$ cat config.mk
export PLATFORM = asap7
export DESIGN_NAME = oam_dma_ctrl_flat
export DESIGN_NICKNAME = d
export VERILOG_FILES = /design/src/rtl/oam_dma_ctrl_if.sv /design/src/rtl/oam_dma_ctrl.sv /design/src/flat_wrapper.sv
export SDC_FILE = /design/constraint.sdc
export NUM_CORES = 1
export LEC_CHECK = 0
export BUFFER_PORTS_ARGS = -buffer_cell BUFx2_ASAP7_75t_R
export CORE_UTILIZATION = 45
export CORNER = TC
export CTS_BUF_LIST = BUFx2_ASAP7_75t_R
export CTS_CLUSTER_DIAMETER = 40
export DETAILED_ROUTE_END_ITERATION = 10
export GPL_TIMING_DRIVEN = 1
export PLACE_DENSITY = 0.76
export SYNTH_ARGS = -nofsm -noshare
export SYNTH_HDL_FRONTEND = slang
export SYNTH_SLANG_ARGS = --single-unit
$ cat constraint.sdc
# times in ps, capacitances in fF
create_clock -name CLK -period 270 [get_ports CLK]
set_input_delay 54 -clock CLK [delete_from_list [all_inputs] [get_ports CLK]]
set_output_delay 54 -clock CLK [all_outputs]
set_load 3 [all_outputs]
$ cat src/rtl/oam_dma_ctrl_if.sv
// CPU-side and DMA-bus-side signal bundle for the OAM DMA controller.
// slave: the controller itself; master: the surrounding CPU/bus fabric.
interface oam_dma_ctrl_if;
    logic [15:0] CPU_ADDR;
    logic [7:0]  CPU_DATA_OUT;
    logic        CPU_RW_n;
    logic        CPU_RDY;
    logic        BUS_OWNER;
    logic [15:0] BUS_ADDR;
    logic        BUS_RW_n;
    logic [7:0]  BUS_DATA_IN;
    logic [7:0]  BUS_DATA_OUT;
    logic        DMA_ACTIVE;
    logic        DMA_DONE;

    modport slave (
        input  CPU_ADDR, CPU_DATA_OUT, CPU_RW_n, BUS_DATA_IN,
        output CPU_RDY, BUS_OWNER, BUS_ADDR, BUS_RW_n, BUS_DATA_OUT,
               DMA_ACTIVE, DMA_DONE
    );

    modport master (
        output CPU_ADDR, CPU_DATA_OUT, CPU_RW_n, BUS_DATA_IN,
        input  CPU_RDY, BUS_OWNER, BUS_ADDR, BUS_RW_n, BUS_DATA_OUT,
               DMA_ACTIVE, DMA_DONE
    );
endinterface

$ cat src/rtl/oam_dma_ctrl.sv
// OAM DMA controller: a CPU write to DMA_REG_ADDR stalls the CPU and copies
// page P ($P00-$PFF) byte by byte into OAMDATA_ADDR, read/write interleaved.
// Optional macro OAM_DMA_ALIGN_EN adds the parity flop and the ALIGN state,
// giving an extra stall cycle when the DMA starts on an odd cycle.
module oam_dma_ctrl #(
    parameter logic [15:0] DMA_REG_ADDR = 16'h4014,
    parameter logic [15:0] OAMDATA_ADDR = 16'h2004,
    parameter int          XFER_LEN     = 256
) (
    input  logic               CLK,
    input  logic               RESET_n,
    oam_dma_ctrl_if.slave      bus
);

    localparam logic [7:0] LAST_IDX = 8'(XFER_LEN - 1);

    typedef enum logic [2:0] {
        ST_IDLE,
        ST_HALT,
        ST_ALIGN,
        ST_READ,
        ST_WRITE,
        ST_DONE
    } state_t;

    state_t     r_state;
    state_t     w_next_state;
    logic [7:0] r_page;
    logic [7:0] r_idx;
    logic [7:0] r_latch;
    logic       w_trigger;

    assign w_trigger = (r_state == ST_IDLE) && !bus.CPU_RW_n &&
                       (bus.CPU_ADDR == DMA_REG_ADDR);

`ifdef OAM_DMA_ALIGN_EN
    logic r_parity;

    // Free-running cycle parity, decides whether HALT needs an ALIGN cycle.
    always_ff @(posedge CLK) begin
        if (!RESET_n) r_parity <= 1'b0;
        else          r_parity <= ~r_parity;
    end
`endif

    // State register; reset drops straight to IDLE so the bus returns at once.
    always_ff @(posedge CLK) begin
        // NOTE: sequential state uses non-blocking assignments so every flop
        // samples pre-edge values regardless of statement order.
        if (!RESET_n) r_state <= ST_IDLE;
        else          r_state <= w_next_state;
    end

    // Datapath: page capture on trigger, byte latch on READ, index on WRITE.
    always_ff @(posedge CLK) begin
        // NOTE: synchronous reset is applied to every datapath flop here,
        // since reset must leave page, index and latch at zero.
        if (!RESET_n) begin
            r_page  <= 8'h00;
            r_idx   <= 8'h00;
            r_latch <= 8'h00;
        end else begin
            if (w_trigger)             r_page  <= bus.CPU_DATA_OUT;
            if (r_state == ST_READ)    r_latch <= bus.BUS_DATA_IN;
            if (r_state == ST_WRITE)   r_idx   <= r_idx + 8'd1;
        end
    end

    // Next-state decode.
    always_comb begin
        // NOTE: default assignment first so no path through the case can
        // leave the signal unassigned and infer a latch.
        w_next_state = r_state;
        case (r_state)
            ST_IDLE:  if (w_trigger) w_next_state = ST_HALT;
`ifdef OAM_DMA_ALIGN_EN
            ST_HALT:  w_next_state = r_parity ? ST_ALIGN : ST_READ;
            ST_ALIGN: w_next_state = ST_READ;
`else
            ST_HALT:  w_next_state = ST_READ;
`endif
            ST_READ:  w_next_state = ST_WRITE;
            ST_WRITE: w_next_state = (r_idx == LAST_IDX) ? ST_DONE : ST_READ;
            ST_DONE:  w_next_state = ST_IDLE;
            default:  w_next_state = ST_IDLE;
        endcase
    end

    // Latched byte is always presented; it only matters while BUS_RW_n=0.
    assign bus.BUS_DATA_OUT = r_latch;

    // Output decode from the current state.
    always_comb begin
        bus.CPU_RDY    = 1'b1;
        bus.BUS_OWNER  = 1'b0;
        bus.BUS_ADDR   = 16'h0000;
        bus.BUS_RW_n   = 1'b1;
        bus.DMA_ACTIVE = 1'b0;
        bus.DMA_DONE   = 1'b0;
        case (r_state)
            ST_HALT, ST_ALIGN: begin
                bus.CPU_RDY    = 1'b0;
                bus.BUS_OWNER  = 1'b1;
                bus.DMA_ACTIVE = 1'b1;
            end
            ST_READ: begin
                bus.CPU_RDY    = 1'b0;
                bus.BUS_OWNER  = 1'b1;
                bus.DMA_ACTIVE = 1'b1;
                bus.BUS_ADDR   = {r_page, r_idx};
            end
            ST_WRITE: begin
                bus.CPU_RDY    = 1'b0;
                bus.BUS_OWNER  = 1'b1;
                bus.DMA_ACTIVE = 1'b1;
                bus.BUS_ADDR   = OAMDATA_ADDR;
                bus.BUS_RW_n   = 1'b0;
            end
            ST_DONE:  bus.DMA_DONE = 1'b1;
            default: ;
        endcase
    end

endmodule

$ cat src/flat_wrapper.sv
// flat-port wrapper written by rule: the top's interface ports become plain ports
module oam_dma_ctrl_flat 
#(
    parameter logic [15:0] DMA_REG_ADDR = 16'h4014,
    parameter logic [15:0] OAMDATA_ADDR = 16'h2004,
    parameter int          XFER_LEN     = 256
)
  (CLK, RESET_n, bus_CPU_ADDR, bus_CPU_DATA_OUT, bus_CPU_RW_n, bus_BUS_DATA_IN, bus_CPU_RDY, bus_BUS_OWNER, bus_BUS_ADDR, bus_BUS_RW_n, bus_BUS_DATA_OUT, bus_DMA_ACTIVE, bus_DMA_DONE);
  oam_dma_ctrl_if bus_i ();
  input  logic CLK;
  input  logic RESET_n;
  input wire logic [$bits(bus_i.CPU_ADDR)-1:0] bus_CPU_ADDR;
  input wire logic [$bits(bus_i.CPU_DATA_OUT)-1:0] bus_CPU_DATA_OUT;
  input wire logic [$bits(bus_i.CPU_RW_n)-1:0] bus_CPU_RW_n;
  input wire logic [$bits(bus_i.BUS_DATA_IN)-1:0] bus_BUS_DATA_IN;
  output wire logic [$bits(bus_i.CPU_RDY)-1:0] bus_CPU_RDY;
  output wire logic [$bits(bus_i.BUS_OWNER)-1:0] bus_BUS_OWNER;
  output wire logic [$bits(bus_i.BUS_ADDR)-1:0] bus_BUS_ADDR;
  output wire logic [$bits(bus_i.BUS_RW_n)-1:0] bus_BUS_RW_n;
  output wire logic [$bits(bus_i.BUS_DATA_OUT)-1:0] bus_BUS_DATA_OUT;
  output wire logic [$bits(bus_i.DMA_ACTIVE)-1:0] bus_DMA_ACTIVE;
  output wire logic [$bits(bus_i.DMA_DONE)-1:0] bus_DMA_DONE;
  assign bus_i.CPU_ADDR = bus_CPU_ADDR;
  assign bus_i.CPU_DATA_OUT = bus_CPU_DATA_OUT;
  assign bus_i.CPU_RW_n = bus_CPU_RW_n;
  assign bus_i.BUS_DATA_IN = bus_BUS_DATA_IN;
  assign bus_CPU_RDY = bus_i.CPU_RDY;
  assign bus_BUS_OWNER = bus_i.BUS_OWNER;
  assign bus_BUS_ADDR = bus_i.BUS_ADDR;
  assign bus_BUS_RW_n = bus_i.BUS_RW_n;
  assign bus_BUS_DATA_OUT = bus_i.BUS_DATA_OUT;
  assign bus_DMA_ACTIVE = bus_i.DMA_ACTIVE;
  assign bus_DMA_DONE = bus_i.DMA_DONE;
  oam_dma_ctrl #(.DMA_REG_ADDR(DMA_REG_ADDR), .OAMDATA_ADDR(OAMDATA_ADDR), .XFER_LEN(XFER_LEN)) u_core (.CLK(CLK), .RESET_n(RESET_n), .bus(bus_i));
endmodule
==> metrics.md, run 1 <==
| Metric | Value |
|---|---|
| Status | finished with violations |
| Violated checks | negative setup slack |
| Comb power frac | 0.069 |
| Initial Utilization | 0.462 |
| Core Footprint | 42.3 um^2 |
| Maxcap violations | 0 |
| Setup tns final | -432 ps |
| Critical Path End Type | output port |
| Critical path buffer and inverter count | 3 |
| Final Cell Area | 27.8 um^2 |
| Final setup violation count | 19 |
| Worst reg-to-reg path cell count | 7 |
| Nets | 257 |
| Setup crit start | u_core.r_state[2] |
| Peak VDD IR | 0.00189 V |
| Vias in the first global route | 1,591 |
| RSZ-0062 raised after global routing | yes |
| Synthesized flop and latch total | 27 |
| Largest area contributor in the netlist | DFFHQNx1 |
| Clk sinks | 27 |
| Largest net degree at the start of global routing | 20 |
| Largest delay share family, worst path | buffers and inverters |
| Startpoint class of the critical path | register |
| Vias | 1,619 |
| NetSw | 43.0 uW |
| Crit path cell chain | INVx1 -> OR3x2 -> BUFx6f -> OAI21x1 -> BUFx3 |
| Final worst slack | -27.1 ps |
| GRT Total Usage | 0.0767 |
| Post-DRT Antenna Nets | 0 |
| Root Driver | BUFx2 |
| Leakage | 29.5 nW |
| Most frequent cells in the layout | BUFx2, DFFHQNx1, BUFx3 |
| Crit path depth | 5 |
| Row Count | 24 |
| Residual DRC count | 0 |
| Hold Path Stages | 3 |
| Worst endpoint data arrival time | 243 ps |
| Area of placed instances | 25.0 um^2 |
| CTS Buf Count | 3 |
| M4 wire length | 41 um |
| Mapped cell area | 19.6 um^2 |
| Warnings, synthesis | 1 |
| Net Sw Frac | 0.238 |
| Drt pass-1 iters | 2 |
| Hold_buf cts | 0 |
| Int Power | 138 uW |
| Reg clk slew, reported paths | 48 ps |
| Die Ht | 8.59 um |
| Syn Area/Cell | 0.132 um^2 |
| Pins Over Slew Limit | 0 |
| Hold_ws | 21.1 ps |
| Largest cells by area after synthesis | DFFHQNx1, NOR2x1, AOI221x1, OA211x2, NAND2x1 |
| Relative slew slack | 0.710 |
| Clock Path Buffers | 2 |
| Area delta synth->final | 42.1% |
| Flop pwr share | 0.647 |
| Die footprint | 73.8 um^2 |
| Peak Freq | 3370 MHz |
| Filler instances | 237 |
| Post-synthesis cell count | 148 |
| Mapped Nets | 183 |
| Die width | 8.59 um |
| Dpl ws | -0.435 ps |
| TritonCTS clock tree | done |
| Crit Path Max Fanout | 7 |
| Routed len/inst | 1.72 um |
| CP max-delay cell | DFFHQNx1 |
| R2R setup slack | 10 ps |
| Measured slew at the worst slew-check pin | 92.9 ps |
| PwrDens | 6510 nW/um^2 |
| Layout cell share with drive strength beyond 1 | 0.507 |
| DRT Wirelength | 463 um |
| Clk pwr share | 0.283 |
| Commonest non-fill, non-tap cell in the layout | BUFx2 |
| M3 routed WL | 222 um |
| CP max stage delay | 64 ps |
| Wire length on M2 | 167 um |
| Area share of the largest cell type after synthesis | 0.403 |
| Routability cong. | 0.524 |
| Final period utilization | 1.10 |
| Worst Path Required | 216 ps |
| DPL Wire Length | 333 um |
| Final core occ | 0.656 |
| Worst Hold Class | input pin to register |
| Diodes inserted | 0 |
| Endpoints failing hold | 0 |
| Minimum clock period | 297 ps |
| Drt initial violations | 18 |
| FF-to-FF Start | u_core.r_state[0] |
| Vias/cell | 6.02 |
| Reg2reg end | u_core.r_idx[6] |
| Final setup skew | 4.61 ps |
| Worst setup path end | bus_BUS_ADDR[2] |
| PortBufs | 63 |
| Yosys cell types | 20 |
| Critical path class | register to output port |
| Total grt overflow | 0 |
| Clk Latency, worst-skew pair | 52 ps |
| Ports | 64 |
| CTS H-tree depth | 1 |
| First-pass GRT wire length | 736 um |
| Post-synthesis sequential area ratio | 0.403 |
layout make-up:
cell class                      instances  area (um^2)  area share
Clock inverter                          1       0.0875     0.00315
Clock buffer                            3        0.219     0.00787
Inverter                               16        0.700      0.0252
Timing Repair Buffer                   79         6.91       0.249
Tap cell                               48         1.40      0.0504
Multi-Input combinational cell         95         10.6       0.381
Sequential cell                        27         7.87       0.283
worst register-to-register path: cells and delay by family (launching register included):
kind | cells | stage delay, ps
AND/OR/NAND/NOR | 3 | 83
flip-flops | 1 | 66
buffers and inverters | 3 | 64
XOR/XNOR | 1 | 37
logic make-up after synthesis:
| family | count (synthesis) | synth area share |
|---|---|---|
| xor gates and xnor gates | 3 | 0.0246 |
| and+or+nand+nor | 66 | 0.305 |
| buffers and inverters | 27 | 0.0843 |
| DFF | 27 | 0.403 |
| AOI/OAI and AO/OA | 25 | 0.183 |
registers in the layout (all words and copies together), names as in the netlist:
register                 flops
u_core.bus.BUS_DATA_OUT      8
u_core.r_idx                 8
u_core.r_page                8
u_core.r_state               3
through the flow:
step	instances	power, mW
final	269	0.181
after global routing	269	0.185
after CTS	268	0.181
after detailed placement	253	0.135
after global placement	253	0.135
after floorplan	148	0.126
metal layers:
| layer | up-vias | GRT usage | share of wire |
|---|---|---|---|
| M1 | 649 | - | - |
| M2 | 840 | 0.149 | 0.36 |
| M3 | 97 | 0.152 | 0.48 |
| M4 | 33 | 0.0280 | 0.089 |
| M5 | 0 | 0.0448 | 0.069 |
| M6 | 0 | 0 | 0 |
| M7 | - | 0 | 0 |
power by group through the flow:
stage | Clock, mW | Sequential (mW) | Combinational [mW]
6_report | 0.0513 | 0.117 | 0.0125
5_1_grt | 0.0545 | 0.117 | 0.0131
4_1_cts | 0.0512 | 0.117 | 0.0124
3_5_place_dp | 0 | 0.123 | 0.0124
3_3_place_gp | 0 | 0.123 | 0.0122
2_1_floorplan | 0 | 0.123 | 0.00356
how the worst min path moves through the flow:
stage,slack (ps),end,start
2_1_floorplan,62,u_core.r_page[0],u_core.r_page[0]
3_3_place_gp,64,u_core.r_page[4],u_core.r_page[4]
3_5_place_dp,64,u_core.r_page[2],u_core.r_page[2]
4_1_cts,22,u_core.r_page[1],bus_CPU_DATA_OUT[1]
5_1_grt,21,u_core.r_page[1],bus_CPU_DATA_OUT[1]
6_report,21,u_core.r_page[5],bus_CPU_DATA_OUT[5]
synthesized netlist by cell type:
cell,count
OR5x2,1
AOI221x1,8
OA21x2,2
OR4x1,6
BUFx2,9
AND2x2,3
OR3x1,6
XOR2x2,2
OR5x1,2
BUFx6f,2
OAI21x1,4
XNOR2x2,1
NOR2x1,26
DFFHQNx1,27
AND3x1,7
AOI21x1,1
INVx1,16
OR2x2,2
NAND2x1,13
OA211x2,10
what timing repair did:
action | CTS | global route
gates resized for setup | 36 | 10
endpoints found under the hold margin | 0 | 0
pin swaps | 4 | 5
gates cloned | 2 | 1
setup buffers | 9 | 0
endpoints found under the setup margin | 20 | 29
No activity file was read; power rests on OpenSTA's default activity.
==> run 2: changes to the inputs <==
- CORE_UTILIZATION: 45 -> 50
- PLACE_DENSITY: 0.76 -> 0.82
==> metrics.md, run 2 (synthesis gave the netlist of run 1 again) <==
| Metric | Value |
|---|---|
| Reg clk slew, reported paths | 46 ps |
| Initial Utilization | 0.530 |
| Routability cong. | 0.518 |
| M4 wire length | 56 um |
| M2 Resource Use GR | 0.166 |
| Area delta synth->final | 41.3% |
| M3 routed WL | 204 um |
| Clk Latency, worst-skew pair | 52 ps |
| Die Ht | 8.25 um |
| Leakage | 29.6 nW |
| Reg2reg end | u_core.r_idx[6] |
| Final setup skew | 6.01 ps |
| Die footprint | 68.1 um^2 |
| WHS Endpoint | u_core.r_page[6] |
| DPL Wire Length | 330 um |
| Final setup violation count | 19 |
| RSZ-0062 raised after global routing | yes |
| CP max-delay cell | DFFHQNx1 |
| Busiest grt layer | M3 |
| Clock Path Buffers | 2 |
| DRT Wirelength | 440 um |
| Core Footprint | 36.9 um^2 |
| Crit Path Max Fanout | 8 |
| Ports | 64 |
| CP max stage delay | 63 ps |
| Filler instances | 179 |
| Critical Path End Type | output port |
| Maxcap violations | 0 |
| Hold Path Stages | 3 |
| Drt initial violations | 23 |
| TritonCTS clock tree | done |
| Nets | 255 |
| Worst endpoint data arrival time | 240 ps |
| Hold_ws | 23.1 ps |
| Layout cell share with drive strength beyond 1 | 0.507 |
| Residual DRC count | 0 |
| R2R setup slack | 5 ps |
| M4 usage | 0.0350 |
| Worst reg-to-reg path cell count | 7 |
| Pins Over Slew Limit | 0 |
| Root Driver | BUFx2 |
| Vias | 1,601 |
| Drt pass-1 iters | 2 |
| Die width | 8.25 um |
| Row Count | 22 |
| Largest delay share family, worst path | buffers and inverters |
| PortBufs | 63 |
| Final worst slack | -23.9 ps |
| Status | finished with violations |
| Crit path cell chain | INVx1 -> OR3x1 -> BUFx6f -> OAI21x1 -> BUFx3 |
| Critical path class | register to output port |
| Vias/cell | 6.09 |
| Peak VDD IR | 0.00299 V |
| PwrDens | 6400 nW/um^2 |
| Worst Hold Class | input pin to register |
| CTS Buf Count | 3 |
| Startpoint class of the critical path | register |
| Clk sinks | 27 |
| Final period utilization | 1.09 |
| Wire length on M2 | 149 um |
| GRT Total Usage | 0.0842 |
| CTS H-tree depth | 1 |
| FF-to-FF Start | u_core.r_state[1] |
| Final core occ | 0.749 |
| Vias in the first global route | 1,669 |
| Post-DRT Antenna Nets | 0 |
| Total grt overflow | 0 |
| Total power | 177 uW |
| Largest net degree at the start of global routing | 20 |
| Routed len/inst | 1.67 um |
| Endpoints failing hold | 0 |
| Commonest non-fill, non-tap cell in the layout | BUFx2 |
| Minimum clock period | 294 ps |
| Relative slew slack | 0.714 |
| Diodes inserted | 0 |
| Measured slew at the worst slew-check pin | 91.5 ps |
| Worst Path Required | 216 ps |
| Min-delay src | bus_CPU_DATA_OUT[6] |
| Critical path buffer and inverter count | 3 |
| Crit path depth | 5 |
| First-pass GRT wire length | 736 um |
| Violated checks | negative setup slack |
| GRT M3 Usage | 0.172 |
| Most frequent cells in the layout | BUFx2, DFFHQNx1, BUFx3 |
| Peak Freq | 3400 MHz |
-- run 2: changes by cell type in the layout (fill, tap and decap cells not counted), sizes merged --
cell,before,now
OR3,7,6
BUF,82,81
-- run 2: final cells by class --
cell class | count | area, um^2 | share of cell area
clock buffers | 3 | 0.219 | 0.00792
clock inverters | 1 | 0.0583 | 0.00211
inverters | 16 | 0.714 | 0.0259
multi-input cells | 94 | 10.5 | 0.381
flip-flops and latches | 27 | 7.87 | 0.285
well taps | 44 | 1.28 | 0.0464
repair buffers | 78 | 6.95 | 0.252
-- run 2: worst max-delay path by stage --
stage | start | to | slack (ps)
after global placement | bus_CPU_ADDR[9] | u_core.r_page[1] | 2
after global routing | u_core.r_state[2] | bus_BUS_ADDR[2] | -31
after floorplan | u_core.r_state[2] | bus_BUS_ADDR[13] | 0.8
after detailed placement | bus_CPU_ADDR[9] | u_core.r_page[1] | -0.6
after CTS | u_core.r_state[2] | bus_BUS_ADDR[2] | -22
final | u_core.r_state[2] | bus_BUS_ADDR[2] | -24
-- run 2: stage by stage --
| stage | instance area (um^2) | setup slack [ps] | setup TNS [ps] | instances |
|---|---|---|---|---|
| after floorplan | 19.6 | 0.828 | 0 | 148 |
| after global placement | 24.9 | 2.30 | 0 | 249 |
| after detailed placement | 24.9 | -0.605 | -0.605 | 249 |
| after CTS | 26.7 | -21.8 | -303 | 261 |
| after global routing | 27.6 | -31.1 | -488 | 263 |
| final | 27.6 | -23.9 | -355 | 263 |
-- run 2: per-layer routing --
layer,vias to the layer above,part of all wire
M4,30,0.13
M1,643,-
M6,0,0
M3,111,0.46
M7,-,0
M5,0,0.068
M2,817,0.34
-- run 2: worst min-delay path, stage by stage --
cell      delay [ps]
BUFx2             15
NOR2x1            11
AOI221x1          14
-- run 2: repair_timing --
item	CTS	global route
resized for setup	33	15
setup endpoints to repair	20	20
pin swaps	2	3
setup buffers	7	2
cloned	1	0
hold buffers	0	0
-- run 2: where the power goes --
part	internal [mW]	switching [mW]	total, mW
combinational	0.00724	0.00515	0.0124
clock	0.0126	0.0347	0.0473
sequential	0.117	0.000000639	0.117
==> run 3: changes to the inputs <==
- ABC_AREA: not set -> 1
- CORE_UTILIZATION: 50 -> 52
- PLACE_DENSITY: 0.82 -> 0.83
==> metrics.md, run 3 <==
| Metric | Value |
|---|---|
| Status | finished with violations |
| Violated checks | negative setup slack |
| Crit Path Max Fanout | 7 |
| Ports | 64 |
| Die footprint | 72.3 um^2 |
| Vias/cell | 5.64 |
| Routability cong. | 0.492 |
| Total power | 190 uW |
| Reg clk slew, reported paths | 52 ps |
| Area of the multi-input gates | 12.7 um^2 |
| Initial Utilization | 0.551 |
| Most frequent cells after synthesis | NOR2x1, DFFHQNx1, INVx1 |
| Int Power | 141 uW |
| Area share of the largest cell type after synthesis | 0.358 |
| Routed len/inst | 1.42 um |
| Mapped cell area | 22.0 um^2 |
| Largest family of logic cells by synthesized area | simple AND/OR/NAND/NOR gates |
| Largest net degree at the start of global routing | 20 |
| Count leader, synth | NOR2x1 |
| GRT Total Usage | 0.0752 |
| Die width | 8.50 um |
| Hold_buf cts | 0 |
| Area delta synth->final | 40.4% |
| Hold_ws | 12.0 ps |
| Xor and xnor fraction of the mapped netlist area | 0.00729 |
| DPL Wire Length | 317 um |
| Compound-gate portion of the synthesized area | 0.190 |
| Syn Area/Cell | 0.126 um^2 |
| Post-DRT Antenna Nets | 0 |
| Peak VDD IR | 0.00261 V |
| Most frequent cells in the layout | BUFx2, BUFx3, NOR2x1 |
| Clk pwr share | 0.288 |
| Net Sw Frac | 0.257 |
| Die Ht | 8.50 um |
| Leakage | 36.1 nW |
| Async SR Flop Fraction | 0 |
| Final setup violation count | 21 |
| RSZ-0062 raised after global routing | yes |
| Maxcap violations | 0 |
| Residual DRC count | 0 |
| PortBufs | 63 |
| Largest area contributor in the netlist | DFFHQNx1 |
| First-pass GRT wire length | 678 um |
| Clock Path Buffers | 2 |
| Endpoints failing hold | 0 |
| Minimum clock period | 294 ps |
| CTS Buf Count | 3 |
| Drt initial violations | 4 |
| Worst endpoint data arrival time | 240 ps |
| Vias | 1,697 |
| Drt pass-1 iters | 2 |
| Pins Over Slew Limit | 0 |
| Final setup skew | 6.13 ps |
| Register area | 7.87 um^2 |
| Core Footprint | 39.9 um^2 |
| Post-synthesis sequential area ratio | 0.358 |
| Dpl ws | 24.6 ps |
| Synthesized flop and latch total | 27 |
| Critical Path End Type | output port |
| Measured slew at the worst slew-check pin | 81.4 ps |
| Relative slew slack | 0.745 |
| Diodes inserted | 0 |
| Simple-gate area share of the yosys netlist | 0.364 |
| Final period utilization | 1.09 |
| Post-synthesis cell count | 175 |
| Worst Path Required | 216 ps |
| Clk Latency, worst-skew pair | 55 ps |
| Setup tns final | -298 ps |
| Critical path class | register to output port |
| Clk sinks | 27 |
| Peak Freq | 3410 MHz |
| Row Count | 23 |
| Vias in the first global route | 1,662 |
| Yosys cell types | 28 |
| Comb power frac | 0.095 |
| TritonCTS clock tree | done |
| PwrDens | 6140 nW/um^2 |
| Worst Hold Class | input pin to register |
| Root Driver | BUFx2 |
| Final worst slack | -23.5 ps |
| Layout cell share with drive strength beyond 1 | 0.565 |
| NetSw | 48.8 uW |
| Total grt overflow | 0 |
| Synth Flop Type | DFFHQNx1 |
| Post-synthesis adder-cell area fraction | 0 |
| Startpoint class of the critical path | register |
| DRT Wirelength | 428 um |
| Warnings, synthesis | 1 |
| Commonest non-fill, non-tap cell in the layout | BUFx2 |
| Mapped Nets | 210 |
| CTS H-tree depth | 1 |
| Flop pwr share | 0.617 |
| Filler instances | 214 |
| Nets | 291 |
| Largest cells by area after synthesis | DFFHQNx1, NOR2x1, OA21x2, OAI21x1, AND2x2 |
run 3: cell types whose count changed in the layout (fill, tap and decap cells not counted), moves of 5 or more:
cell / delta
OA211x2: -10
AND2x4: +9
OAI21x1: +7
AOI221x1: -7
OR4x1: -5
AND2x2: +6
BUFx3: +7
NOR2x1: +8
OA21x2: +16
AO21x1: +6
run 3: path summary, 6_finish.rpt:
path,startpoint,to,slack (ps),cells after the start
worst max-delay path,u_core.r_state[0],bus_BUS_ADDR[2],-24,5
worst min-delay path,bus_BUS_DATA_IN[7],u_core.bus.BUS_DATA_OUT[7],12,2
worst max register to register,u_core.r_state[0],u_core.r_idx[6],15,9
worst min register to register,u_core.r_idx[5],u_core.r_idx[5],56,1
run 3: per-layer routing:
| metal | wire length [um] | track usage | vias up |
|---|---|---|---|
| M1 | - | - | 704 |
| M2 | 167 | 0.158 | 866 |
| M3 | 190 | 0.147 | 91 |
| M4 | 37 | 0.0244 | 36 |
| M5 | 32 | 0.0400 | 0 |
| M6 | 0 | 0 | 0 |
| M7 | 0 | 0 | - |
run 3: critical path, stage by stage (launching register included):
cell and delay [ps]:
DFFHQNx1 70, INVx2 15, AND3x4 36, BUFx12f 22, AO21x1 19, BUFx3 20
run 3: logic make-up (layout without fill, tap and decap cells):
kind of cell | Yosys count | in the layout
simple gates | 76 | 76
compound gates | 39 | 39
buf+inv | 32 | 112
flops | 27 | 27
xor+xnor | 1 | 1
run 3: power by group through the flow:
stage / Sequential (mW) / Combinational [mW] / Clock [mW]
6_report: 0.117 / 0.0180 / 0.0546
5_1_grt: 0.117 / 0.0189 / 0.0575
4_1_cts: 0.117 / 0.0181 / 0.0542
3_5_place_dp: 0.123 / 0.0180 / 0
3_3_place_gp: 0.123 / 0.0179 / 0
2_1_floorplan: 0.123 / 0.00794 / 0
run 3: timing repair:
item                                    CTS  global route
setup buffers                             8             6
hold endpoints to repair                  0             0
endpoints found under the setup margin   21            21
gates resized for setup                  30            19
pin swaps                                 3             1
gates cloned                              0             0
run 3: final cells by class:
class                   instances  share of cell area
flip-flops and latches         27               0.255
repair buffers                 82               0.237
clock inverters                 1             0.00378
clock buffers                   3             0.00708
inverters                      26              0.0439
multi-input cells             116               0.410
well taps                      46              0.0434
run 3: per-stage QoR:
| step | util | cell area (um^2) | cells |
|---|---|---|---|
| detailed placement | 0.697 | 27.8 | 283 |
| global placement | 0.697 | 27.8 | 283 |
| CTS | 0.749 | 29.9 | 295 |
| finish | 0.774 | 30.9 | 301 |
| floorplan | - | 22.0 | 175 |
| global route | 0.774 | 30.9 | 301 |
